--- src/rtl/alut_mem_arbiter.sv ---
// alut_mem_arbiter: owner-hold arbiter sharing the 256x83 ALUT memory between the address and age checkers.
// Optional build macro ALUT_ARB_CONFLICT_CNT_EN adds a saturating 16-bit arb_conflict_cnt output.
module alut_mem_arbiter #(
    parameter int ADDR_W = 8,
    parameter int DATA_W = 83
) (
    input  logic              pclk,
    input  logic              n_p_reset,
    input  logic              add_check_active,
    input  logic [ADDR_W-1:0] mem_addr_add,
    input  logic              mem_write_add,
    input  logic [DATA_W-1:0] mem_write_data_add,
    input  logic              age_check_active,
    input  logic [ADDR_W-1:0] mem_addr_age,
    input  logic              mem_write_age,
    input  logic [DATA_W-1:0] mem_write_data_age,
    input  logic [DATA_W-1:0] mem_read_data,
    output logic              mem_cs,
    output logic [ADDR_W-1:0] mem_addr,
    output logic              mem_write,
    output logic [DATA_W-1:0] mem_write_data,
    output logic [DATA_W-1:0] mem_read_data_add,
    output logic [DATA_W-1:0] mem_read_data_age,
`ifdef ALUT_ARB_CONFLICT_CNT_EN
    output logic [15:0]       arb_conflict_cnt,
`endif
    output logic              grant_add,
    output logic              grant_age
);
    typedef enum logic [1:0] {IDLE, ADD, AGE} owner_t;

    owner_t            owner;
    owner_t            nxt;
    owner_t            rd_tag;
    logic [DATA_W-1:0] hold_add;
    logic [DATA_W-1:0] hold_age;

    // Owner keeps the memory while active; otherwise add has priority, so handover costs no cycle
    always_comb
        nxt = ((owner == ADD && add_check_active) || (owner == AGE && age_check_active)) ? owner :
              add_check_active ? ADD : age_check_active ? AGE : IDLE;

    // Owner register with grants registered alongside it
    always_ff @(posedge pclk or negedge n_p_reset) begin
        if (!n_p_reset) begin
            owner     <= IDLE;
            grant_add <= 1'b0;
            grant_age <= 1'b0;
        end else begin
            owner     <= nxt;
            grant_add <= (nxt == ADD);
            grant_age <= (nxt == AGE);
        end
    end

    assign mem_cs         = (owner != IDLE);
    assign mem_addr       = (owner == ADD) ? mem_addr_add : (owner == AGE) ? mem_addr_age : '0;
    assign mem_write      = (owner == ADD) ? mem_write_add : (owner == AGE) && mem_write_age;
    assign mem_write_data = (owner == ADD) ? mem_write_data_add :
                            (owner == AGE) ? mem_write_data_age : '0;

    // Tag each read with its issuer so the return lands there even if ownership has moved
    always_ff @(posedge pclk or negedge n_p_reset) begin
        if (!n_p_reset) rd_tag <= IDLE;
        else            rd_tag <= (mem_cs && !mem_write) ? owner : IDLE;
    end

    // Per-port holds keep the last returned word stable between reads
    always_ff @(posedge pclk or negedge n_p_reset) begin
        if (!n_p_reset) begin
            hold_add <= '0;
            hold_age <= '0;
        end else begin
            if (rd_tag == ADD) hold_add <= mem_read_data;
            if (rd_tag == AGE) hold_age <= mem_read_data;
        end
    end

    assign mem_read_data_add = (rd_tag == ADD) ? mem_read_data : hold_add;
    assign mem_read_data_age = (rd_tag == AGE) ? mem_read_data : hold_age;

`ifdef ALUT_ARB_CONFLICT_CNT_EN
    // Count cycles where the non-owner is left waiting, saturating at all-ones
    always_ff @(posedge pclk or negedge n_p_reset) begin
        if (!n_p_reset)
            arb_conflict_cnt <= '0;
        else if (((owner == ADD && age_check_active) || (owner == AGE && add_check_active)) &&
                 arb_conflict_cnt != 16'hffff)
            arb_conflict_cnt <= arb_conflict_cnt + 16'd1;
    end
`endif
endmodule

--- config.mk ---
export PLATFORM = ihp-sg13g2
export DESIGN_NAME = alut_mem_arbiter
export DESIGN_NICKNAME = d
export VERILOG_FILES = /design/src/rtl/alut_mem_arbiter.sv
export SDC_FILE = /design/constraint.sdc
export NUM_CORES = 1
export LEC_CHECK = 0
export ABC_AREA = 1
export BUFFER_PORTS_ARGS = -buffer_cell sg13g2_buf_2
export CAP_MARGIN = 10
export CORE_ASPECT_RATIO = 1.2
export CORE_MARGIN = 20
export CORE_UTILIZATION = 40
export CTS_CLUSTER_DIAMETER = 60
export CTS_CLUSTER_SIZE = 6
export DETAILED_ROUTE_END_ITERATION = 16
export GPL_ROUTABILITY_DRIVEN = 0
export PLACE_DENSITY = 0.75
export SLEW_MARGIN = 15
export SYNTH_ARGS = -nofsm -noshare
export SYNTH_HDL_FRONTEND = slang
export SYNTH_SLANG_ARGS = --single-unit
--- constraint.sdc ---
create_clock -name pclk -period 0.81 [get_ports pclk]
set_input_delay 0.243 -clock pclk [delete_from_list [all_inputs] [get_ports pclk]]
set_output_delay 0.243 -clock pclk [all_outputs]
set_load 0.01 [all_outputs]
==> impl_results.md, run 1 <==
- TritonCTS clock tree: built
- Critical Path End Type: flop
- R2r worst-path depth: 15
- Drt drc: 0
- Area grow syn2layout: 94.4%
- Wire per inst: 38.2 microns
- Hold violation count in the final report: 0
- Drt pass-1 iters: 5
- Worst path arrival time: 1850 ps
- Vias in the first global route: 11.2k
- Worst clock skew: 14.7 ps
- Max Fclk: 628 MHz
- First-pass GRT wire length: 90500 microns
- Synth area leaders: dfrbpq_1 (51%), nand2_1 (20%), nand3_1 (14%)
- Max-fanout violation count: 1
- Dpl cells: 1770
- Simple-gate share of the synthesized area: 39.4%
- Max IR drop VDD: 28.4 mV
- Multiplexer share of the synthesized area: 0%
- Area fraction of the dominant cell type after synthesis: 50.9%
- Yosys warnings: 1
- Worst Setup Start Kind: flop
- Syn nets: 1318
- Crit path max fanout: 8
- Htree depth: 5
- Fin crit period: 1590 ps
- Compound-Gate Fraction of Synth Area: 0.166%
- Nets@finish: 2237
- Dpl hpwl: 47700 microns
- CTS Sinks: 170
- Leakage power: 0.998 uW
- Hold path depth: 2
- Count leader, synth: nand2_1
- Sequential fraction of the synthesis area: 50.9%
- Worst reg2reg path startpoint: rd_tag[1]
- Slew @ Worst Pin: 269 ps
- Max-slew violations: 0
- Total power: 34400 uW
- Worst Setup Path Type: reg -> reg
- Largest family of logic cells by synthesized area: simple AND/OR/NAND/NOR gates
- Reg clk slew, reported paths: 30 ps
- # fillers: 1175
- Period utilization: 197%
- Post-synthesis cell count: 1047
- CTS max path bufs: 3
- Yosys cell types: 13
- WL Metal4: 6410 microns
- R2r setup slk: -780 ps
- DR vias/cell: 6.11
- Antenna diodes: 0
- # Taps: 0
- Placeable Area: 39700 sq um
- ANT nets after route: 0
- Total track usage: 13.8%
- PwrDens: 1080 nW/um^2
- Slew headroom: 89.3%
- DR WL Metal3: 32600 microns
- RSZ-0062 raised after global routing: true
- Die width: 225 microns
- Initial DRC Count: 1174
- Clock root buffer: buf_8
- Die area: 58700 sq um
- Mean Syn Cell Area: 15.6 sq um
- Violated checks: max-fanout violations, negative setup slack
- Hold crit path type: in -> reg
- CP required: 1060 ps
- Initial Util: 41.2%
- Setup WS post-layout: -783 ps
- Via count: 12.1k
- I/O Buffers: 531
- XOR/XNOR share of the synthesized area: 0%
- Largest net degree at the start of global routing: 17
- Max Cap Viol: 0
- Setup Viol. Count Final: 427
- Total CTS buffers: 49
- Skew-Pair Late Insertion Delay: 380 ps
- Post-Route Setup TNS: -189230 ps
- Syn Std Cell Area: 16400 sq um
- Area leader, netlist: dfrbpq_1
- Pre-CTS WS: -504 ps
- Register bit count reported by yosys: 170
- Fraction of layout instances using a drive strength above 1: 67.4%
- Fin cells: 1974
- Fin Hold WS: 32.2 ps
- Hold Startpoint: add_check_active
- Row cnt: 57
- Top-Level Pins: 532
- Die height: 261 microns
- Final wirelength: 75500 microns
- Initial antenna violation count: 0
- Ys flop type: dfrbpq_1
- Most frequent cells after synthesis: nand2_1 (441), nand3_1 (258), dfrbpq_1 (170), nand2_2 (82), buf_2 (30)
- Metal2 WL: 36200 microns
- Outcome: complete, but fails checks
- Hold endpoint: grant_age
- Global route overflow: 0
- R2r endpoint: hold_age[74]
worst max path at each step:
stage | endpoint | depth (start not counted) | from
6_report | hold_age[74] | 15 | rd_tag[1]
5_1_grt | hold_age[74] | 15 | rd_tag[1]
4_1_cts | mem_read_data_add[3] | 8 | rd_tag[1]
3_5_place_dp | mem_read_data_add[55] | 9 | rd_tag[1]
3_3_place_gp | mem_read_data_add[7] | 7 | rd_tag[1]
2_1_floorplan | mem_write_data[10] | 6 | grant_age
kinds of logic (layout without fill, tap and decap cells):
family / count (synthesis) / count (layout)
AND/OR/NAND/NOR: 782 / 782
flip-flops: 170 / 170
buffers and inverters: 92 / 1019
AO/OA/AOI/OAI: 3 / 3
registers in the layout, indices dropped and copies added, names as in the netlist:
register and count:
grant_age 1, hold_add 83, hold_age 83, owner 1
rd_tag 2
area by class of cell:
| cell class | instances | area [sq um] | area share (%) |
|---|---|---|---|
| clock buffers | 49 | 1500 | 4.73 |
| multi-input cells | 785 | 8040 | 25.3 |
| clock inverters | 10 | 54.4 | 0.171 |
| flip-flops and latches | 170 | 8340 | 26.2 |
| inverters | 5 | 63.5 | 0.200 |
| repair buffers | 955 | 13800 | 43.4 |
cells in the final DEF, fill, tap and decap left out:
master and n:
dfrbpq_2 4, nand2_1 11, nand3_1 258, buf_4 20
a21oi_2 2, buf_1 196, buf_8 248, nand2_2 512
buf_16 78, inv_8 2, inv_1 11, dfrbpq_1 166
a21oi_1 1, buf_2 462, inv_4 2, nor2_2 1
worst max-delay path, cell delays in order, from the launching register on:
cell      delay, ps
dfrbpq_2        190
buf_8            90
buf_4           130
buf_8           100
nand3_1         150
nand2_2          70
buf_1            80
buf_1            80
buf_1            80
buf_1            70
buf_1            60
buf_1            60
buf_1            80
buf_1            70
buf_1            70
buf_1            90
per-stage QoR:
step / util, % / area (sq um)
finish: 80.0 / 31800
global route: 80.0 / 31800
CTS: 72.2 / 28700
detailed placement: 61.3 / 24300
global placement: 61.3 / 24300
floorplan: - / 18100
report_power, final:
group	switching, uW	total [uW]	internal, uW
Clock	3070	8970	5900
Combinational	5080	11200	6080
Sequential	625	14300	13600
Total	8770	34400	25600
routing by layer:
layer	vias up	part of all wire (%)	global-route usage [%]
Metal5	-	0.38	0.0585
Metal2	5828	48	32.9
Metal3	833	43	22.5
Metal4	26	8.5	0.936
Metal1	5381	-	-
repair_timing:
action	4_1_cts	5_1_grt
pin swaps	24	42
setup endpoints to repair	422	431
cloned	0	0
hold buffers	0	0
setup buffers	105	98
hold endpoints to repair	0	0
resized for setup	217	269
No activity file was read; power rests on OpenSTA's default activity.
==> run 2: changes to the inputs <==
ABC_AREA = unset   (was 1)
PLACE_DENSITY = 0.77   (was 0.75)
REMOVE_ABC_BUFFERS = 1   (was unset)
==> run 2 against run 1 <==
- the run still ends with max-fanout violations, negative setup slack unresolved
- global-route usage decreased by 0.40 points
- power is 9.2% lower
- routed wire length is 20% lower
- clock skew decreased by 6.9 ps
- largest cell class unchanged
==> impl_results.md, run 2 <==
- Total CTS buffers: 49
- DR vias/cell: 5.89
- Synth area leaders: dfrbpq_1 (56%), mux2_1 (20%), nand3b_1 (8.0%)
- Total power: 31200 uW
- TritonCTS clock tree: built
- Max IR drop VDD: 12.2 mV
- Wire per inst: 38.9 microns
- Largest net degree at the start of global routing: 17
- Critical Path End Type: output port
- Period utilization: 186%
- Crit-path cells: nand2b_2 -> buf_16 -> buf_16 -> buf_16 -> mux2_1 -> buf_2
- Max Fclk: 664 MHz
- Fraction of layout instances using a drive strength above 1: 51.6%
- First-pass GRT wire length: 78500 microns
- Antenna diodes: 0
- Drt drc: 0
- Violated checks: max-fanout violations, negative setup slack
- Final wirelength: 60100 microns
- Row cnt: 55
- Count leader, synth: dfrbpq_1
- Worst Setup Start Kind: flop
- Initial DRC Count: 705
- CP required: 570 ps
- Slew headroom: 90.3%
- Max-fanout violation count: 1
- Setup Viol. Count Final: 417
- PwrDens: 1160 nW/um^2
- Nets@finish: 1808
- Post-synthesis cell count: 675
- Post-route cell area: 26800 sq um
- Initial Util: 40.7%
- Die height: 251 microns
- Register bit count reported by yosys: 170
- Most frequent cells after synthesis: dfrbpq_1 (170), mux2_1 (166), inv_1 (93), nand3b_1 (93), o21ai_1 (92)
- Area fraction of the dominant cell type after synthesis: 56.2%
- WL Metal4: 2900 microns
- Total track usage: 13.4%
- Ys flop type: dfrbpq_1
- Worst path arrival time: 1260 ps
- Placed cell area: 21800 sq um
- Area grow syn2layout: 80.9%
- Metal2 WL: 30100 microns
- Syn Std Cell Area: 14800 sq um
- Top Registers: hold_add: 83 flops, hold_age: 83 flops, rd_tag: 2 flops
- Most frequent cells in the layout: buf_2 (582), dfrbpq_1 (167), mux2_1 (152)
- Fin cells: 1545
- Reg clk slew, reported paths: 30 ps
- Htree depth: 5
- Max Cap Viol: 0
- Die area: 54100 sq um
- CP dominant cell by count: buf_16
- Yosys warnings: 1
- CP peak stage delay: 180 ps
- Die width: 216 microns
- Yosys cell types: 14
- Vias in the first global route: 9203
- ANT nets after route: 0
- CTS max path bufs: 3
- R2r worst-path depth: 12
- Via count: 9102
- Skew-Pair Late Insertion Delay: 370 ps
- Outcome: complete, but fails checks
- # Taps: 0
- Setup WS post-layout: -695 ps
- Leakage power: 0.965 uW
- Area leader, netlist: dfrbpq_1
- Buf/Inv on CP: 4
- I/O Buffers: 531
- # fillers: 1303
- Top delay family on crit path: buffers and inverters
- Top-Level Pins: 532
- Commonest non-fill, non-tap cell in the layout: buf_2
- Clock root buffer: buf_8
- Placeable Area: 36400 sq um
- Hold crit path type: in -> reg
- Slew @ Worst Pin: 243 ps
- Dpl cells: 1406
- DR WL Metal3: 26900 microns
- Dpl hpwl: 41100 microns
- Max-slew violations: 0
- Global route overflow: 0
- RSZ-0062 raised after global routing: true
- Drt pass-1 iters: 5
- Worst clock skew: 7.75 ps
- Crit path max fanout: 7
- Sequential fraction of the synthesis area: 56.2%
- CP max stage cell: mux2_1
- Hold path depth: 3
- Pre-CTS WS: -422 ps
- Worst Setup Path Type: reg -> out
- Critical Path Stages: 6
- Fin crit period: 1510 ps
- Mean Syn Cell Area: 22.0 sq um
- Hold violation count in the final report: 0
- Initial antenna violation count: 0
- CTS Sinks: 170
## run 2: cell types whose count changed in the layout (fill, tap and decap cells not counted), moves of 11 or more
cell / change
nand3b_1: +93
buf_1: -64
inv_1: +92
nand3_1: -258
nand2_1: -11
buf_2: +120
mux2_1: +152
buf_8: -144
buf_4: -16
o21ai_1: +92
nand2_2: -512
mux2_2: +14
## run 2: metrics by stage
| stage | util [%] | hold WS [ps] | setup TNS (ps) |
|---|---|---|---|
| global route | 73.6 | 22.2 | -213620 |
| floorplan | - | 313 | -791980 |
| finish | 73.6 | 37.9 | -180580 |
| detailed placement | 59.8 | 312 | -77220 |
| global placement | 59.8 | 310 | -68360 |
| CTS | 68.9 | 5.94 | -180320 |
## run 2: area by class of cell
cell class | count | area (sq um) | area share (%)
inverters | 93 | 506 | 1.89
clock inverters | 10 | 54.4 | 0.203
multi-input cells | 361 | 5150 | 19.2
repair buffers | 862 | 11300 | 42.0
flip-flops and latches | 170 | 8330 | 31.1
clock buffers | 49 | 1500 | 5.61
## run 2: kinds of logic after synthesis
| kind of cell | Yosys count | share of synthesized area [%] |
|---|---|---|
| AOI/OAI and AO/OA | 93 | 5.69 |
| DFF | 170 | 56.2 |
| and+or+nand+nor | 102 | 8.52 |
| muxes | 166 | 20.3 |
| buffers and inverters | 144 | 9.26 |
## run 2: worst paths after layout
path                                          to  slack [ps]        startpoint
min in group asynchronous           hold_add[51]         180         n_p_reset
hold / removal                         grant_age          40  age_check_active
hold reg to reg                      hold_age[7]         320       hold_age[7]
setup / recovery           mem_read_data_add[29]        -700         rd_tag[1]
setup reg to reg                    hold_add[74]        -550         rd_tag[1]
max in group asynchronous           hold_age[64]         310         n_p_reset
## run 2: metal layers
layer | share of wire [%] | GRT usage, % | vias up
Metal2 | 50 | 32.3 | 4498
Metal4 | 4.8 | 0.840 | 8
Metal1 | - | - | 4168
Metal3 | 45 | 21.6 | 428
Metal5 | 0.14 | 0 | -
## run 2: power by group
part | total, uW | switching [uW] | internal [uW]
clock network | 8900 | 3000 | 5900
registers | 14000 | 441 | 13500
logic | 8340 | 3570 | 4770
total | 31200 | 7010 | 24200
## run 2: repair_timing
item,in CTS,in global routing
setup buffers,92,118
hold buffers,1,0
resized for setup,89,197
pin swaps,4,16
endpoints found under the hold margin,1,0
endpoints found under the setup margin,416,426
## run 2: worst register-to-register path, delay by kind of cell, from the launching register on
family        cells  stage delay, ps
buf+inv          10             790
flops             1             170
mux               1             150
simple gates      1             140
